**src/rtl/muldiv_seq.sv**
```systemverilog
// Iterative multiply/divide sequencer owning the HI/LO pair: shift-add multiplier,
// restoring divider, one iteration per cycle, sign fix-up in a final cycle.
module muldiv_seq #(
  parameter int WIDTH = 32
) (
  input  logic             clk,
  input  logic             reset,
  input  logic             start,
  input  logic [1:0]       op,
  input  logic [WIDTH-1:0] a,
  input  logic [WIDTH-1:0] b,
  input  logic             mthi_we,
  input  logic             mtlo_we,
  input  logic [WIDTH-1:0] wdata,
  input  logic             hilo_rd,
  output logic [WIDTH-1:0] hi,
  output logic [WIDTH-1:0] lo,
  output logic             busy,
  output logic             done,
  output logic             stall
);

  localparam int CW = $clog2(WIDTH + 1);

  typedef enum logic [1:0] {IDLE, RUN, FIX} state_t;

  state_t           state, state_nx;
  logic [CW-1:0]    cnt;
  logic             is_div, neg_q, neg_r, div0;
  logic [WIDTH-1:0] opnd;   // multiplicand or divisor magnitude
  logic [WIDTH-1:0] acc;    // product upper half or partial remainder
  logic [WIDTH-1:0] lq;     // multiplier/product lower half or dividend/quotient

  logic             a_neg, b_neg;
  logic [WIDTH-1:0] a_mag, b_mag;
  logic             last_iter;

  assign a_neg     = op[0] & a[WIDTH-1];
  assign b_neg     = op[0] & b[WIDTH-1];
  assign a_mag     = a_neg ? -a : a;
  assign b_mag     = b_neg ? -b : b;
  assign last_iter = (cnt == CW'(WIDTH));

  // State register.
  always_ff @(posedge clk) begin
    if (reset) state <= IDLE;
    else       state <= state_nx;
  end

  // Next-state logic.
  always_comb begin
    // NOTE: every combinational output gets a default first so no path leaves it unassigned (no latch).
    state_nx = state;
    unique case (state)
      IDLE:    if (start) state_nx = RUN;
      RUN:     if (last_iter) state_nx = FIX;
      FIX:     state_nx = IDLE;
      default: state_nx = IDLE;
    endcase
  end

  // Outputs decoded from state.
  always_comb begin
    busy  = (state == RUN) || (state == FIX);
    stall = busy & (start | hilo_rd | mthi_we | mtlo_we);
  end

  // One iteration of each algorithm.
  logic [WIDTH:0]   mul_sum, div_sh, div_diff;
  logic             div_ge;
  logic [WIDTH-1:0] it_acc, it_lq;

  always_comb begin
    mul_sum  = {1'b0, acc} + {1'b0, (lq[0] ? opnd : {WIDTH{1'b0}})};
    div_sh   = {acc, lq[WIDTH-1]};
    div_diff = div_sh - {1'b0, opnd};
    div_ge   = (div_sh >= {1'b0, opnd});
    if (is_div) begin
      it_acc = div_ge ? div_diff[WIDTH-1:0] : div_sh[WIDTH-1:0];
      it_lq  = {lq[WIDTH-2:0], div_ge};
    end else begin
      it_acc = mul_sum[WIDTH:1];
      it_lq  = {mul_sum[0], lq[WIDTH-1:1]};
    end
  end

  // Sign correction applied on the edge leaving FIX.
  logic [2*WIDTH-1:0] prod, prod_fix;
  logic [WIDTH-1:0]   q_fix, r_fix, fix_hi, fix_lo;

  always_comb begin
    prod     = {acc, lq};
    prod_fix = neg_q ? -prod : prod;
    q_fix    = div0 ? {WIDTH{1'b1}} : (neg_q ? -lq : lq);
    r_fix    = neg_r ? -acc : acc;
    fix_hi   = is_div ? r_fix : prod_fix[2*WIDTH-1:WIDTH];
    fix_lo   = is_div ? q_fix : prod_fix[WIDTH-1:0];
  end

  // NOTE: datapath registers are always loaded before use, so they carry no reset.
  // The first RUN cycle only primes the counter; the WIDTH iterations follow on the next edges.
  always_ff @(posedge clk) begin
    if (state == IDLE && start) begin
      is_div <= op[1];
      neg_q  <= a_neg ^ b_neg;
      neg_r  <= op[1] & a_neg;
      div0   <= op[1] & (b == '0);
      opnd   <= op[1] ? b_mag : a_mag;
      lq     <= op[1] ? a_mag : b_mag;
      acc    <= '0;
      cnt    <= '0;
    end else if (state == RUN) begin
      cnt <= cnt + CW'(1);
      if (cnt != '0) begin
        acc <= it_acc;
        lq  <= it_lq;
      end
    end
  end

  // Architectural HI/LO and the done pulse.
  always_ff @(posedge clk) begin
    // NOTE: sequential state uses non-blocking assignments so every register samples pre-edge values.
    if (reset) begin
      hi   <= '0;
      lo   <= '0;
      done <= 1'b0;
    end else begin
      done <= (state == FIX);
      if (state == FIX) begin
        hi <= fix_hi;
        lo <= fix_lo;
      end else if (state == IDLE) begin
        if (mthi_we) hi <= wdata;
        if (mtlo_we) lo <= wdata;
      end
    end
  end

endmodule

```
**config.mk**
```make
export PLATFORM = asap7
export DESIGN_NAME = muldiv_seq
export DESIGN_NICKNAME = d
export VERILOG_FILES = /design/src/rtl/muldiv_seq.sv
export SDC_FILE = /design/constraint.sdc
export NUM_CORES = 1
export LEC_CHECK = 0
export BUFFER_PORTS_ARGS = -buffer_cell BUFx3_ASAP7_75t_R
export CAP_MARGIN = 20
export CORE_MARGIN = 1.5
export CORE_UTILIZATION = 45
export CORNER = TC
export CTS_CLUSTER_DIAMETER = 20
export DETAILED_ROUTE_END_ITERATION = 7
export PLACE_DENSITY = 0.66
export SLEW_MARGIN = 20
export SYNTH_ARGS = -nofsm -noshare
export SYNTH_HDL_FRONTEND = slang
export SYNTH_SLANG_ARGS = --single-unit
```
**constraint.sdc**
```tcl
# times in ps, capacitances in fF
create_clock -name clk -period 660 [get_ports clk]
set_input_delay 132 -clock clk [delete_from_list [all_inputs] [get_ports clk]]
set_output_delay 132 -clock clk [all_outputs]
set_load 1 [all_outputs]
```
==> impl_results.html, run 1 <==
<table>
<tr><th>Metric</th><th>Value</th></tr>
<tr><th colspan="2">Yosys</th></tr>
<tr><td>Syn Std Cell Area</td><td>260 sq um</td></tr>
<tr><td>Top cell type's share of synthesized area</td><td>0.194</td></tr>
<tr><td>Post-synthesis sequential area ratio</td><td>0.194</td></tr>
<tr><td>Gate count of the mapped netlist</td><td>2242</td></tr>
<tr><td>Synthesized net count</td><td>2348</td></tr>
<tr><td>Synthesized area divided by synthesized cell count</td><td>0.116 sq um</td></tr>
<tr><td>Register bit count reported by yosys</td><td>173</td></tr>
<tr><td>Synth warnings</td><td>1</td></tr>
<tr><td>Largest cells by area after synthesis</td><td>DFFHQNx1_ASAP7_75t_R, XNOR2x2_ASAP7_75t_R, AO21x1_ASAP7_75t_R, OA211x2_ASAP7_75t_R, NAND2x1_ASAP7_75t_R</td></tr>
<tr><td>Post-synth top area cell</td><td>DFFHQNx1_ASAP7_75t_R</td></tr>
<tr><td>Number of distinct library cells after synthesis</td><td>41</td></tr>
<tr><th colspan="2">Timing</th></tr>
<tr><td>Actual transition at the worst max-transition pin</td><td>216 ps</td></tr>
<tr><td>Total of endpoints with negative setup slack in the final report</td><td>0</td></tr>
<tr><td>Final hold violation count</td><td>0</td></tr>
<tr><td>Relative slew slack</td><td>0.326</td></tr>
<tr><td>Fmax</td><td>1830 MHz</td></tr>
<tr><td>Minimum clock period</td><td>547 ps</td></tr>
<tr><td>Number of pins exceeding their max-slew limit in the final report</td><td>0</td></tr>
<tr><td>Unrepaired setup endpoints after global routing</td><td>false</td></tr>
<tr><td>Sum of negative setup slack</td><td>0 ps</td></tr>
<tr><td>Skew final</td><td>9.07 ps</td></tr>
<tr><td>Post-route clock period utilization</td><td>0.828</td></tr>
<tr><th colspan="2">Pwr</th></tr>
<tr><td>P per Cell Area</td><td>6450 nW/um^2</td></tr>
<tr><td>Leakage component of the power</td><td>248 nW</td></tr>
<tr><td>VDD IR max</td><td>0.00225 V</td></tr>
<tr><th colspan="2">Setup path</th></tr>
<tr><td>Data required time of the critical path</td><td>728 ps</td></tr>
<tr><td>Stage delay of the slowest cell on the critical path</td><td>94 ps</td></tr>
<tr><td>Arrival time reported for the critical path endpoint</td><td>615 ps</td></tr>
<tr><td>Sort of element at the end of the critical path</td><td>flip-flop</td></tr>
<tr><td>Critical R2R Launch</td><td>lq[0]</td></tr>
<tr><td>CP max stage cell</td><td>DFFHQNx3_ASAP7_75t_R</td></tr>
<tr><td>Cell-by-cell listing of the critical path</td><td>BUFx6f &gt; OA21x2 &gt; OR4x1 &gt; OR3x1 &gt; OA211x2 &gt; OA21x2 &gt; OR3x1 &gt; OA211x2 &gt; OA211x2 &gt; XNOR2x2 &gt; AO21x1 &gt; OA21x2</td></tr>
<tr><td>Count of buffering cells on the critical path with inverters included</td><td>1</td></tr>
<tr><td>Worst-path maximum fanout</td><td>51</td></tr>
<tr><td>Category of the most critical setup path</td><td>reg2reg</td></tr>
<tr><td>Cell count of the worst reg-to-reg path</td><td>12</td></tr>
<tr><td>Largest delay share family, worst path</td><td>compound AO/OA/AOI/OAI gates</td></tr>
<tr><td>Sort of element at the start of the critical path</td><td>flip-flop</td></tr>
<tr><td>End of the worst register-to-register path</td><td>acc[28]</td></tr>
<tr><td>R2r setup slk</td><td>113 ps</td></tr>
<tr><th colspan="2">Routing</th></tr>
<tr><td>Total wire length</td><td>7.63 mm</td></tr>
<tr><td>Total via count after detailed routing</td><td>21700</td></tr>
<tr><td>M4 wire length</td><td>937 microns</td></tr>
<tr><td>Total iterations of the first detailed-routing run</td><td>4</td></tr>
<tr><td>Count of antenna-violating nets left after detailed routing</td><td>0</td></tr>
<tr><td>Initial drt markers</td><td>589</td></tr>
<tr><td>Routed vias/inst</td><td>8.85</td></tr>
<tr><td>Wire length per cell after detailed routing</td><td>3.10 microns</td></tr>
<tr><td>M2 WL</td><td>2.99 mm</td></tr>
<tr><td>Number of remaining DRC errors</td><td>0</td></tr>
<tr><td>Routed wire length on M3</td><td>3.54 mm</td></tr>
<tr><th colspan="2">Min path</th></tr>
<tr><td>Start point of the worst hold path</td><td>reset</td></tr>
<tr><td>Number of cells on the worst hold path</td><td>2</td></tr>
<tr><td>Worst Hold Path EP</td><td>state[0]</td></tr>
<tr><td>Hold crit path type</td><td>in2reg</td></tr>
<tr><th colspan="2">Clock tree</th></tr>
<tr><td>Number of sinks on the clock net</td><td>173</td></tr>
<tr><td>Hold_buf cts</td><td>0</td></tr>
<tr><td>Clock transition at the registers of the reported paths</td><td>16 ps</td></tr>
<tr><td>Worst-skew pair later-pin latency</td><td>86 ps</td></tr>
<tr><td>Root cell of the clock tree</td><td>BUFx8_ASAP7_75t_R</td></tr>
<tr><td>CTS buffer count</td><td>17</td></tr>
<tr><td>CTS tree</td><td>done</td></tr>
<tr><td>Post-CTS setup repair buffer count</td><td>0</td></tr>
<tr><td>Number of resized instances in the post-cts repair step</td><td>0</td></tr>
<tr><td>Largest buffer count on any clock path</td><td>2</td></tr>
<tr><td>Number of H-tree branching levels</td><td>4</td></tr>
<tr><th colspan="2">Floorplanning</th></tr>
<tr><td>Floorplan die area</td><td>731 sq um</td></tr>
<tr><td>Ports placed on the boundary</td><td>171</td></tr>
<tr><td>Die X</td><td>27.0 microns</td></tr>
<tr><td>Standard-cell row count</td><td>88</td></tr>
<tr><td>Die extent in y</td><td>27.0 microns</td></tr>
<tr><td>Core area</td><td>571 sq um</td></tr>
<tr><td>Effective utilization at floorplan</td><td>0.456</td></tr>
<tr><th colspan="2">Global route</th></tr>
<tr><td>Number of global-route vias before repair</td><td>18500</td></tr>
<tr><td>Pin count of the biggest net entering global routing</td><td>70</td></tr>
<tr><td>Grt ovf</td><td>0</td></tr>
<tr><td>First-pass GRT wire length</td><td>11.1 mm</td></tr>
<tr><td>Tot GR Track Use</td><td>0.121</td></tr>
<tr><th colspan="2">Placed design</th></tr>
<tr><td>HPWL after detailed placement</td><td>5.80 mm</td></tr>
<tr><td>Routability-driven placement congestion ratio</td><td>0.607</td></tr>
<tr><td>Post-DP Area</td><td>269 sq um</td></tr>
<tr><td>Buffers added on ports</td><td>170</td></tr>
<tr><th colspan="2">Final layout</th></tr>
<tr><td>Number of fillers in the final layout</td><td>2919</td></tr>
<tr><td>Syn-to-layout area delta</td><td>7.09%</td></tr>
<tr><td>Final non-filler cell area</td><td>279 sq um</td></tr>
<tr><td>Number of nets in the layout</td><td>2373</td></tr>
<tr><td>Share of cells above drive strength 1</td><td>0.460</td></tr>
<tr><td>Final Core Density</td><td>0.488</td></tr>
<tr><td>Number of diodes</td><td>0</td></tr>
<tr><th colspan="2">Job</th></tr>
<tr><td>Maxcap violations</td><td>0</td></tr>
<tr><th colspan="2">Outcome</th></tr>
<tr><td>Outcome</td><td>completed</td></tr>
</table>
cell type report:
type                       count  area (sq um)  area share
multi-input combinational   1708           188       0.675
sequential                   173          50.5       0.181
timing repair buffer         200          17.6      0.0632
inverter                     167          7.32      0.0263
clock buffer                  18          5.74      0.0206
tap                          176          5.13      0.0184
clock inverter                14          4.14      0.0149
cell usage after synthesis:
| cell type | count |
|---|---|
| AND3x1_ASAP7_75t_R | 92 |
| AO22x1_ASAP7_75t_R | 16 |
| INVx1_ASAP7_75t_R | 167 |
| OR4x1_ASAP7_75t_R | 25 |
| AND4x1_ASAP7_75t_R | 32 |
| NAND2x1_ASAP7_75t_R | 161 |
| DFFHQNx1_ASAP7_75t_R | 173 |
| AO221x1_ASAP7_75t_R | 21 |
| OA31x2_ASAP7_75t_R | 7 |
| NAND3x1_ASAP7_75t_R | 2 |
| AOI21x1_ASAP7_75t_R | 53 |
| AOI221x1_ASAP7_75t_R | 4 |
| OR2x2_ASAP7_75t_R | 62 |
| XNOR2x2_ASAP7_75t_R | 211 |
| BUFx4f_ASAP7_75t_R | 1 |
| AOI22x1_ASAP7_75t_R | 4 |
| OAI22x1_ASAP7_75t_R | 3 |
| OR5x1_ASAP7_75t_R | 13 |
| AO31x2_ASAP7_75t_R | 3 |
| NOR2x1_ASAP7_75t_R | 64 |
| AND5x1_ASAP7_75t_R | 12 |
| NOR3x1_ASAP7_75t_R | 4 |
| AND5x2_ASAP7_75t_R | 1 |
| OA222x2_ASAP7_75t_R | 7 |
| XOR2x2_ASAP7_75t_R | 35 |
| AND3x2_ASAP7_75t_R | 1 |
| OA21x2_ASAP7_75t_R | 126 |
| AO32x1_ASAP7_75t_R | 32 |
| BUFx3_ASAP7_75t_R | 4 |
| AOI211x1_ASAP7_75t_R | 6 |
| AO21x1_ASAP7_75t_R | 226 |
| AND2x2_ASAP7_75t_R | 152 |
| FAx1_ASAP7_75t_R | 2 |
| OR3x1_ASAP7_75t_R | 81 |
| AO222x2_ASAP7_75t_R | 2 |
| BUFx2_ASAP7_75t_R | 189 |
| OAI21x1_ASAP7_75t_R | 42 |
| OA211x2_ASAP7_75t_R | 138 |
| OA22x2_ASAP7_75t_R | 25 |
| MAJx2_ASAP7_75t_R | 42 |
| OA33x2_ASAP7_75t_R | 1 |
state kept, by name, summed over array words and instances (netlist names):
signal  flops
acc        32
cnt         6
div0        1
done        1
hi         32
is_div      1
lo         32
lq         32
neg_q       1
neg_r       1
opnd       32
state       2
worst max path at each step:
stage,from,endpoint,slack [ps],cells after the start
floorplan,lq[0],acc[27],39,19
global placement,b[0],opnd[30],55,11
detailed placement,b[0],opnd[30],52,11
CTS,acc[9],acc[17],127,11
global route,lq[0],acc[28],108,12
finish,lq[0],acc[28],113,12
through the flow:
stage,total power [mW],hold slack (ps),instances,setup slack (ps)
finish,1.80,62.6,2456,113
global route,1.84,58.0,2456,108
CTS,1.79,55.6,2456,127
detailed placement,1.41,66.9,2424,52.4
global placement,1.40,66.8,2424,54.8
floorplan,1.28,58.0,2242,39.5
per-layer routing:
metal / vias up / GRT usage / share of wire
M1: 7898 / - / -
M2: 12100 / 0.296 / 0.39
M3: 1638 / 0.233 / 0.46
M4: 126 / 0.0355 / 0.12
M5: 0 / 0.0251 / 0.021
M6: 0 / 0 / 0
M7: - / 0 / 0
cells in the final DEF (no fill, tap or decap), types with 21 or more instances in the layout:
cell type and instances:
AND2x2_ASAP7_75t_R 152, NAND2x1_ASAP7_75t_R 161, OA22x2_ASAP7_75t_R 25, AO32x1_ASAP7_75t_R 32, OA211x2_ASAP7_75t_R 138, OR3x1_ASAP7_75t_R 81, OA21x2_ASAP7_75t_R 126, NOR2x1_ASAP7_75t_R 64
AO221x1_ASAP7_75t_R 21, AND4x1_ASAP7_75t_R 32, BUFx3_ASAP7_75t_R 198, OAI21x1_ASAP7_75t_R 42, INVx1_ASAP7_75t_R 166, DFFHQNx1_ASAP7_75t_R 170, XOR2x2_ASAP7_75t_R 35, OR2x2_ASAP7_75t_R 62
AND3x1_ASAP7_75t_R 92, MAJx2_ASAP7_75t_R 42, OR4x1_ASAP7_75t_R 25, AOI21x1_ASAP7_75t_R 53, XNOR2x2_ASAP7_75t_R 211, AO21x1_ASAP7_75t_R 226
cell families after synthesis:
family | after synthesis | synth area share
compound gates | 716 | 0.304
xor+xnor | 246 | 0.152
fa+ha+maj | 44 | 0.0228
buf+inv | 361 | 0.0828
flops | 173 | 0.194
simple gates | 702 | 0.245
power breakdown:
part	internal, mW	total [mW]	switching [mW]
clock	0.208	0.386	0.177
sequential	0.383	0.499	0.116
combinational	0.491	0.913	0.421
Note: power is estimated with default switching activity, not from simulation.
==> run 2: changes to the inputs <==
--- a/config.mk
+++ b/config.mk
@@ -5,6 +5,7 @@
 export SDC_FILE = /design/constraint.sdc
 export NUM_CORES = 1
 export LEC_CHECK = 0
+export ABC_AREA = 1
 export BUFFER_PORTS_ARGS = -buffer_cell BUFx3_ASAP7_75t_R
 export CAP_MARGIN = 20
 export CORE_MARGIN = 1.5
@@ -12,7 +13,7 @@
 export CORNER = TC
 export CTS_CLUSTER_DIAMETER = 20
 export DETAILED_ROUTE_END_ITERATION = 7
-export PLACE_DENSITY = 0.66
+export PLACE_DENSITY = 0.65
 export SLEW_MARGIN = 20
 export SYNTH_ARGS = -nofsm -noshare
 export SYNTH_HDL_FRONTEND = slang
==> constraint.sdc (replaced) <==
# times in ps, capacitances in fF
create_clock -name clk -period 570 [get_ports clk]
set_input_delay 114 -clock clk [delete_from_list [all_inputs] [get_ports clk]]
set_output_delay 114 -clock clk [all_outputs]
set_load 1 [all_outputs]
==> run 2 against run 1 <==
Worst hold slack worse by 18 ps. Clock skew is 15 ps higher. Clock power is 12% higher. Synthesized cell count is 27% higher. Global-route usage is 0.63 points higher. Utilization is 0.39 points lower. Area after synthesis is 18% higher. Setup slack worse by 39 ps.
==> impl_results.html, run 2 <==
<table>
<tr><th>Metric</th><th>Value</th></tr>
<tr><th colspan="2">Routing</th></tr>
<tr><td>Count of antenna-violating nets left after detailed routing</td><td>0</td></tr>
<tr><td>Total via count after detailed routing</td><td>25100</td></tr>
<tr><td>Wire length per cell after detailed routing</td><td>2.93 microns</td></tr>
<tr><td>Initial drt markers</td><td>576</td></tr>
<tr><td>Routed vias/inst</td><td>7.95</td></tr>
<tr><td>Total wire length</td><td>9.25 mm</td></tr>
<tr><td>Number of remaining DRC errors</td><td>0</td></tr>
<tr><td>Total iterations of the first detailed-routing run</td><td>4</td></tr>
<tr><th colspan="2">Floorplanning</th></tr>
<tr><td>Floorplan die area</td><td>850 sq um</td></tr>
<tr><td>Core area</td><td>677 sq um</td></tr>
<tr><td>Die extent in y</td><td>29.2 microns</td></tr>
<tr><td>Effective utilization at floorplan</td><td>0.454</td></tr>
<tr><td>Ports placed on the boundary</td><td>171</td></tr>
<tr><td>Standard-cell row count</td><td>96</td></tr>
<tr><td>Die X</td><td>29.2 microns</td></tr>
<tr><th colspan="2">Global route</th></tr>
<tr><td>First-pass GRT wire length</td><td>13.4 mm</td></tr>
<tr><td>Grt ovf</td><td>0</td></tr>
<tr><td>Number of global-route vias before repair</td><td>22600</td></tr>
<tr><td>Tot GR Track Use</td><td>0.128</td></tr>
<tr><td>Pin count of the biggest net entering global routing</td><td>69</td></tr>
<tr><th colspan="2">Timing</th></tr>
<tr><td>Total of endpoints with negative setup slack in the final report</td><td>0</td></tr>
<tr><td>Post-route clock period utilization</td><td>0.870</td></tr>
<tr><td>Sum of negative setup slack</td><td>0 ps</td></tr>
<tr><td>Unrepaired setup endpoints after global routing</td><td>false</td></tr>
<tr><td>Skew final</td><td>23.7 ps</td></tr>
<tr><td>Minimum clock period</td><td>496 ps</td></tr>
<tr><td>Actual transition at the worst max-transition pin</td><td>214 ps</td></tr>
<tr><td>Relative slew slack</td><td>0.333</td></tr>
<tr><td>Number of pins exceeding their max-slew limit in the final report</td><td>0</td></tr>
<tr><td>Fmax</td><td>2020 MHz</td></tr>
<tr><td>Final hold violation count</td><td>0</td></tr>
<tr><th colspan="2">Pwr</th></tr>
<tr><td>P per Cell Area</td><td>7830 nW/um^2</td></tr>
<tr><td>Leakage component of the power</td><td>271 nW</td></tr>
<tr><td>VDD IR max</td><td>0.00403 V</td></tr>
<tr><td>Overall power after layout</td><td>2.57 mW</td></tr>
<tr><th colspan="2">Setup path</th></tr>
<tr><td>Sort of element at the start of the critical path</td><td>flip-flop</td></tr>
<tr><td>Cell count of the worst reg-to-reg path</td><td>13</td></tr>
<tr><td>Arrival time reported for the critical path endpoint</td><td>560 ps</td></tr>
<tr><td>Termination of the worst setup path</td><td>acc[8]</td></tr>
<tr><td>Stage delay of the slowest cell on the critical path</td><td>93 ps</td></tr>
<tr><td>End of the worst register-to-register path</td><td>acc[8]</td></tr>
<tr><td>Count of buffering cells on the critical path with inverters included</td><td>3</td></tr>
<tr><td>Sort of element at the end of the critical path</td><td>flip-flop</td></tr>
<tr><td>Data required time of the critical path</td><td>635 ps</td></tr>
<tr><td>Total number of cells along the worst setup path</td><td>13</td></tr>
<tr><td>Worst-path maximum fanout</td><td>35</td></tr>
<tr><td>Critical Path Source</td><td>acc[18]</td></tr>
<tr><td>Critical R2R Launch</td><td>acc[18]</td></tr>
<tr><td>Cell-by-cell listing of the critical path</td><td>INVx1 &gt; NAND2x1 &gt; AOI21x1 &gt; INVx1 &gt; OAI21x1 &gt; AOI21x1 &gt; OAI21x1 &gt; OAI21x1 &gt; NAND2x2 &gt; BUFx6f &gt; AOI21x1 &gt; OAI21x1 &gt; AOI21x1</td></tr>
<tr><td>Category of the most critical setup path</td><td>reg2reg</td></tr>
<tr><td>Largest delay share family, worst path</td><td>compound AO/OA/AOI/OAI gates</td></tr>
<tr><td>R2r setup slk</td><td>74 ps</td></tr>
<tr><td>CP max stage cell</td><td>DFFHQNx1_ASAP7_75t_R</td></tr>
<tr><th colspan="2">Yosys</th></tr>
<tr><td>Main synth FF type</td><td>DFFHQNx1_ASAP7_75t_R</td></tr>
<tr><td>Dominant cell by count in the synthesized netlist</td><td>INVx1_ASAP7_75t_R</td></tr>
<tr><td>Largest cells by area after synthesis</td><td>DFFHQNx1_ASAP7_75t_R, AOI21x1_ASAP7_75t_R, NAND2x1_ASAP7_75t_R, OAI21x1_ASAP7_75t_R, NOR2x1_ASAP7_75t_R</td></tr>
<tr><td>Post-synth top area cell</td><td>DFFHQNx1_ASAP7_75t_R</td></tr>
<tr><td>Register bit count reported by yosys</td><td>173</td></tr>
<tr><td>Gate count of the mapped netlist</td><td>2837</td></tr>
<tr><td>Synthesized area divided by synthesized cell count</td><td>0.108 sq um</td></tr>
<tr><td>Post-synthesis async set-or-reset flop share</td><td>0</td></tr>
<tr><td>Synth warnings</td><td>1</td></tr>
<tr><td>Number of distinct library cells after synthesis</td><td>45</td></tr>
<tr><td>Top cell type's share of synthesized area</td><td>0.164</td></tr>
<tr><td>List of most frequent post-synthesis cells</td><td>INVx1_ASAP7_75t_R, NAND2x1_ASAP7_75t_R, NOR2x1_ASAP7_75t_R</td></tr>
<tr><td>Post-synthesis sequential area ratio</td><td>0.164</td></tr>
<tr><td>Syn Std Cell Area</td><td>308 sq um</td></tr>
<tr><td>Synthesized net count</td><td>2943</td></tr>
<tr><th colspan="2">Clock tree</th></tr>
<tr><td>Clock transition at the registers of the reported paths</td><td>14 ps</td></tr>
<tr><td>Worst-skew pair later-pin latency</td><td>98 ps</td></tr>
<tr><td>Number of sinks on the clock net</td><td>173</td></tr>
<tr><td>CTS tree</td><td>done</td></tr>
<tr><td>Largest buffer count on any clock path</td><td>2</td></tr>
<tr><td>Hold_buf cts</td><td>0</td></tr>
<tr><td>Root cell of the clock tree</td><td>BUFx8_ASAP7_75t_R</td></tr>
<tr><td>Post-CTS setup repair buffer count</td><td>0</td></tr>
<tr><td>CTS buffer count</td><td>17</td></tr>
<tr><td>Number of resized instances in the post-cts repair step</td><td>0</td></tr>
<tr><td>Number of H-tree branching levels</td><td>4</td></tr>
<tr><th colspan="2">Placed design</th></tr>
<tr><td>HPWL after detailed placement</td><td>7.83 mm</td></tr>
<tr><td>Placed cells</td><td>3127</td></tr>
<tr><td>Buffers added on ports</td><td>170</td></tr>
<tr><td>Routability-driven placement congestion ratio</td><td>0.646</td></tr>
<tr><th colspan="2">Final layout</th></tr>
<tr><td>Number of nets in the layout</td><td>3011</td></tr>
<tr><td>Syn-to-layout area delta</td><td>6.58%</td></tr>
<tr><td>Most frequent cells in the layout</td><td>INVx1_ASAP7_75t_R, NAND2x1_ASAP7_75t_R, NOR2x1_ASAP7_75t_R</td></tr>
<tr><td>Share of cells above drive strength 1</td><td>0.239</td></tr>
<tr><td>Cell Count, Final, Fillers Out</td><td>3159</td></tr>
<tr><td>Number of diodes</td><td>0</td></tr>
<tr><td>Most frequent standard cell in the layout excluding fill and tap cells</td><td>INVx1_ASAP7_75t_R</td></tr>
<tr><th colspan="2">Job</th></tr>
<tr><td>Maxcap violations</td><td>0</td></tr>
<tr><th colspan="2">Min path</th></tr>
<tr><td>Hold crit path type</td><td>in2reg</td></tr>
<tr><th colspan="2">Outcome</th></tr>
<tr><td>Outcome</td><td>completed</td></tr>
</table>
## run 2: cells by family (layout without fill, tap and decap cells)
| group | after synthesis | after routing | share of synthesized area |
|---|---|---|---|
| AOI/OAI and AO/OA | 919 | 919 | 0.336 |
| and+or+nand+nor | 979 | 979 | 0.294 |
| adders and majority gates | 3 | 3 | 0.00175 |
| DFF | 173 | 173 | 0.164 |
| buffers and inverters | 570 | 651 | 0.103 |
| xor gates and xnor gates | 193 | 193 | 0.101 |
## run 2: area by class of cell
class                   count  area (sq um)
inverters                 411          18.2
well taps                 241          7.03
clock buffers              25          6.87
multi-input cells        2094           226
fillers                  3663           349
flip-flops and latches    173          50.5
repair buffers            208          18.7
clock inverters             7          1.15
## run 2: worst min-delay path: stages
cell                 delay (ps)
BUFx3_ASAP7_75t_R            15
AOI21x1_ASAP7_75t_R          11
AOI21x1_ASAP7_75t_R          10
## run 2: report_power, final
group          internal, mW  switching (mW)  leakage [nW]
Clock                 0.261           0.171          11.6
Combinational         0.627           0.921           220
Sequential            0.458           0.128          39.3
## run 2: routing by layer
| layer | share of wire | routed length, microns | GRT usage |
|---|---|---|---|
| M3 | 0.47 | 4350 | 0.251 |
| M5 | 0.029 | 266 | 0.0284 |
| M7 | 0 | 0 | 0 |
| M4 | 0.13 | 1220 | 0.0522 |
| M6 | 0.00043 | 4 | 0 |
| M2 | 0.37 | 3410 | 0.289 |
## run 2: worst min-delay path by stage
| stage | start | end | slack [ps] | cells past startpoint |
|---|---|---|---|---|
| floorplan | div0 | div0 | 53 | 1 |
| global placement | div0 | div0 | 56 | 1 |
| detailed placement | div0 | div0 | 56 | 1 |
| CTS | wdata[9] | hi[9] | 51 | 3 |
| global route | wdata[9] | hi[9] | 44 | 3 |
| finish | wdata[9] | hi[9] | 45 | 3 |
## run 2: per-stage QoR
step,cell area (sq um),util,hold WS (ps),worst slack (ps)
2_1_floorplan,308,-,53.1,179
3_3_place_gp,320,0.472,56.1,94.4
3_5_place_dp,320,0.472,56.2,90.8
4_1_cts,328,0.484,50.9,89.5
5_1_grt,328,0.484,44.1,68.9
6_report,328,0.484,45.0,74.1
==> run 3: changes to the inputs <==
==> constraint.sdc (replaced) <==
# times in ps, capacitances in fF
create_clock -name clk -period 570 [get_ports clk]
set_input_delay 57 -clock clk [delete_from_list [all_inputs] [get_ports clk]]
set_output_delay 57 -clock clk [all_outputs]
set_load 1 [all_outputs]
==> run 3 against run 2 <==
Critical path type unchanged. Setup slack gained 9.2 ps. Critical endpoint is now acc[14]. Global-route usage shrank 0.12 points. Routed wire length shrank 0.32%. Via count increased by 1.6%. Highest routed layer unchanged.
==> impl_results.html, run 3 (synthesis gave the netlist of run 2 again) <==
<table>
<tr><th>Metric</th><th>Value</th></tr>
<tr><th colspan="2">Routing</th></tr>
<tr><td>Number of remaining DRC errors</td><td>0</td></tr>
<tr><td>Wire length per cell after detailed routing</td><td>2.91 microns</td></tr>
<tr><td>Total iterations of the first detailed-routing run</td><td>5</td></tr>
<tr><td>Total via count after detailed routing</td><td>25500</td></tr>
<tr><td>Routed vias/inst</td><td>8.06</td></tr>
<tr><td>Initial drt markers</td><td>526</td></tr>
<tr><td>Count of antenna-violating nets left after detailed routing</td><td>0</td></tr>
<tr><td>Total wire length</td><td>9.22 mm</td></tr>
<tr><th colspan="2">Setup path</th></tr>
<tr><td>Arrival time reported for the critical path endpoint</td><td>560 ps</td></tr>
<tr><td>End of the worst register-to-register path</td><td>acc[14]</td></tr>
<tr><td>Category of the most critical setup path</td><td>reg2reg</td></tr>
<tr><td>R2r setup slk</td><td>83 ps</td></tr>
<tr><td>Cell count of the worst reg-to-reg path</td><td>13</td></tr>
<tr><td>Sort of element at the end of the critical path</td><td>flip-flop</td></tr>
<tr><td>Sort of element at the start of the critical path</td><td>flip-flop</td></tr>
<tr><td>Data required time of the critical path</td><td>643 ps</td></tr>
<tr><td>Critical R2R Launch</td><td>acc[18]</td></tr>
<tr><td>Worst-path maximum fanout</td><td>23</td></tr>
<tr><td>Termination of the worst setup path</td><td>acc[14]</td></tr>
<tr><td>Critical Path Source</td><td>acc[18]</td></tr>
<tr><th colspan="2">Global route</th></tr>
<tr><td>Pin count of the biggest net entering global routing</td><td>69</td></tr>
<tr><td>First-pass GRT wire length</td><td>13.3 mm</td></tr>
<tr><td>Number of global-route vias before repair</td><td>22300</td></tr>
<tr><td>Tot GR Track Use</td><td>0.126</td></tr>
<tr><td>Grt ovf</td><td>0</td></tr>
<tr><th colspan="2">Final layout</th></tr>
<tr><td>Most frequent cells in the layout</td><td>INVx1_ASAP7_75t_R, NAND2x1_ASAP7_75t_R, NOR2x1_ASAP7_75t_R</td></tr>
<tr><td>Syn-to-layout area delta</td><td>6.79%</td></tr>
<tr><td>Number of diodes</td><td>0</td></tr>
<tr><td>Multi-input logic area</td><td>226 sq um</td></tr>
<tr><td>Storage element area</td><td>50.5 sq um</td></tr>
<tr><td>Number of nets in the layout</td><td>3016</td></tr>
<tr><td>Final Core Density</td><td>0.485</td></tr>
<tr><td>Number of fillers in the final layout</td><td>3651</td></tr>
<tr><td>Share of cells above drive strength 1</td><td>0.241</td></tr>
<tr><td>Most frequent standard cell in the layout excluding fill and tap cells</td><td>INVx1_ASAP7_75t_R</td></tr>
<tr><th colspan="2">Timing</th></tr>
<tr><td>Fmax</td><td>2050 MHz</td></tr>
<tr><td>Skew final</td><td>16.3 ps</td></tr>
<tr><td>Post-route clock period utilization</td><td>0.854</td></tr>
<tr><td>Unrepaired setup endpoints after global routing</td><td>false</td></tr>
<tr><td>Number of pins exceeding their max-slew limit in the final report</td><td>0</td></tr>
<tr><td>Sum of negative setup slack</td><td>0 ps</td></tr>
<tr><td>Relative slew slack</td><td>0.281</td></tr>
<tr><td>Total of endpoints with negative setup slack in the final report</td><td>0</td></tr>
<tr><td>Actual transition at the worst max-transition pin</td><td>230 ps</td></tr>
<tr><td>Minimum clock period</td><td>487 ps</td></tr>
<tr><td>Final hold violation count</td><td>0</td></tr>
<tr><th colspan="2">Clock tree</th></tr>
<tr><td>Number of resized instances in the post-cts repair step</td><td>0</td></tr>
<tr><td>Post-CTS setup repair buffer count</td><td>0</td></tr>
<tr><td>CTS tree</td><td>done</td></tr>
<tr><td>Root cell of the clock tree</td><td>BUFx8_ASAP7_75t_R</td></tr>
<tr><td>Number of sinks on the clock net</td><td>173</td></tr>
<tr><td>Largest buffer count on any clock path</td><td>2</td></tr>
<tr><td>Clock transition at the registers of the reported paths</td><td>15 ps</td></tr>
<tr><td>Worst-skew pair later-pin latency</td><td>92 ps</td></tr>
<tr><td>CTS buffer count</td><td>17</td></tr>
<tr><td>Number of H-tree branching levels</td><td>4</td></tr>
<tr><th colspan="2">Floorplanning</th></tr>
<tr><td>Ports placed on the boundary</td><td>171</td></tr>
<tr><td>Effective utilization at floorplan</td><td>0.454</td></tr>
<tr><td>Die X</td><td>29.2 microns</td></tr>
<tr><td>Core area</td><td>677 sq um</td></tr>
<tr><td>Floorplan die area</td><td>850 sq um</td></tr>
<tr><td>Standard-cell row count</td><td>96</td></tr>
<tr><td>Die extent in y</td><td>29.2 microns</td></tr>
<tr><th colspan="2">Placed design</th></tr>
<tr><td>Buffers added on ports</td><td>170</td></tr>
<tr><td>Routability-driven placement congestion ratio</td><td>0.654</td></tr>
<tr><td>HPWL after detailed placement</td><td>7.75 mm</td></tr>
<tr><th colspan="2">Outcome</th></tr>
<tr><td>Outcome</td><td>completed</td></tr>
<tr><th colspan="2">Pwr</th></tr>
<tr><td>VDD IR max</td><td>0.00401 V</td></tr>
<tr><td>P per Cell Area</td><td>7910 nW/um^2</td></tr>
<tr><td>Leakage component of the power</td><td>272 nW</td></tr>
<tr><th colspan="2">Min path</th></tr>
<tr><td>Hold crit path type</td><td>in2reg</td></tr>
<tr><td>Start point of the worst hold path</td><td>b[28]</td></tr>
<tr><th colspan="2">Job</th></tr>
<tr><td>Maxcap violations</td><td>0</td></tr>
</table>
==> run 3: worst min-delay path by stage <==
stage / to / slack, ps / cells past startpoint
floorplan: div0 / 53 / 1
global placement: div0 / 59 / 1
detailed placement: div0 / 59 / 1
CTS: opnd[31] / 0.08 / 3
global route: opnd[28] / 2 / 4
finish: opnd[28] / 5 / 4
==> run 3: metal layers <==
metal	routed length, microns	part of all wire	global-route usage	vias to the layer above
M5	205	0.022	0.0228	4
M7	0	0	0	-
M3	4450	0.48	0.255	1879
M6	1	0.00011	0	0
M1	-	-	-	9430
M2	3370	0.37	0.289	14000
M4	1190	0.13	0.0464	179
==> run 3: stage by stage <==
step	std cells	area (sq um)	power, mW	setup slack, ps	hold slack [ps]
floorplan	2837	308	1.92	186	53.1
global placement	3124	320	2.11	107	59.2
detailed placement	3124	320	2.12	97.6	58.9
CTS	3164	329	2.58	89.2	0.0815
global route	3164	329	2.67	74.0	2.40
finish	3164	329	2.60	83.4	5.11
==> run 3: layout make-up <==
cell class / instances / area share
Inverter: 411 / 0.0555
Tap cell: 241 / 0.0214
Multi-Input combinational cell: 2094 / 0.686
Clock inverter: 6 / 0.00253
Timing Repair Buffer: 213 / 0.0574
Sequential cell: 173 / 0.154
Clock buffer: 26 / 0.0232
==> run 3: power by group <==
part / leakage [nW] / internal, mW / total, mW / switching (mW)
Combinational: 220 / 0.626 / 1.55 / 0.921
Clock: 12.8 / 0.293 / 0.462 / 0.170
Sequential: 39.3 / 0.458 / 0.590 / 0.132
Total: 272 / 1.38 / 2.60 / 1.22
==> run 3: worst max-delay path: stages (launching register included) <==
cell and delay (ps):
DFFHQNx1_ASAP7_75t_R 92, INVx1_ASAP7_75t_R 50, NAND2x1_ASAP7_75t_R 32, AOI21x1_ASAP7_75t_R 18, INVx1_ASAP7_75t_R 16, OAI21x1_ASAP7_75t_R 19, AOI21x1_ASAP7_75t_R 19, OAI21x1_ASAP7_75t_R 18
OAI21x1_ASAP7_75t_R 26, NAND2x2_ASAP7_75t_R 51, BUFx3_ASAP7_75t_R 60, AOI21x1_ASAP7_75t_R 24, OAI21x1_ASAP7_75t_R 20, AOI21x1_ASAP7_75t_R 13
==> run 3: timing repair <==
| action | in CTS | in global routing |
|---|---|---|
| endpoints found under the setup margin | 0 | 0 |
| hold buffers | 8 | 0 |
| hold endpoints to repair | 7 | 0 |
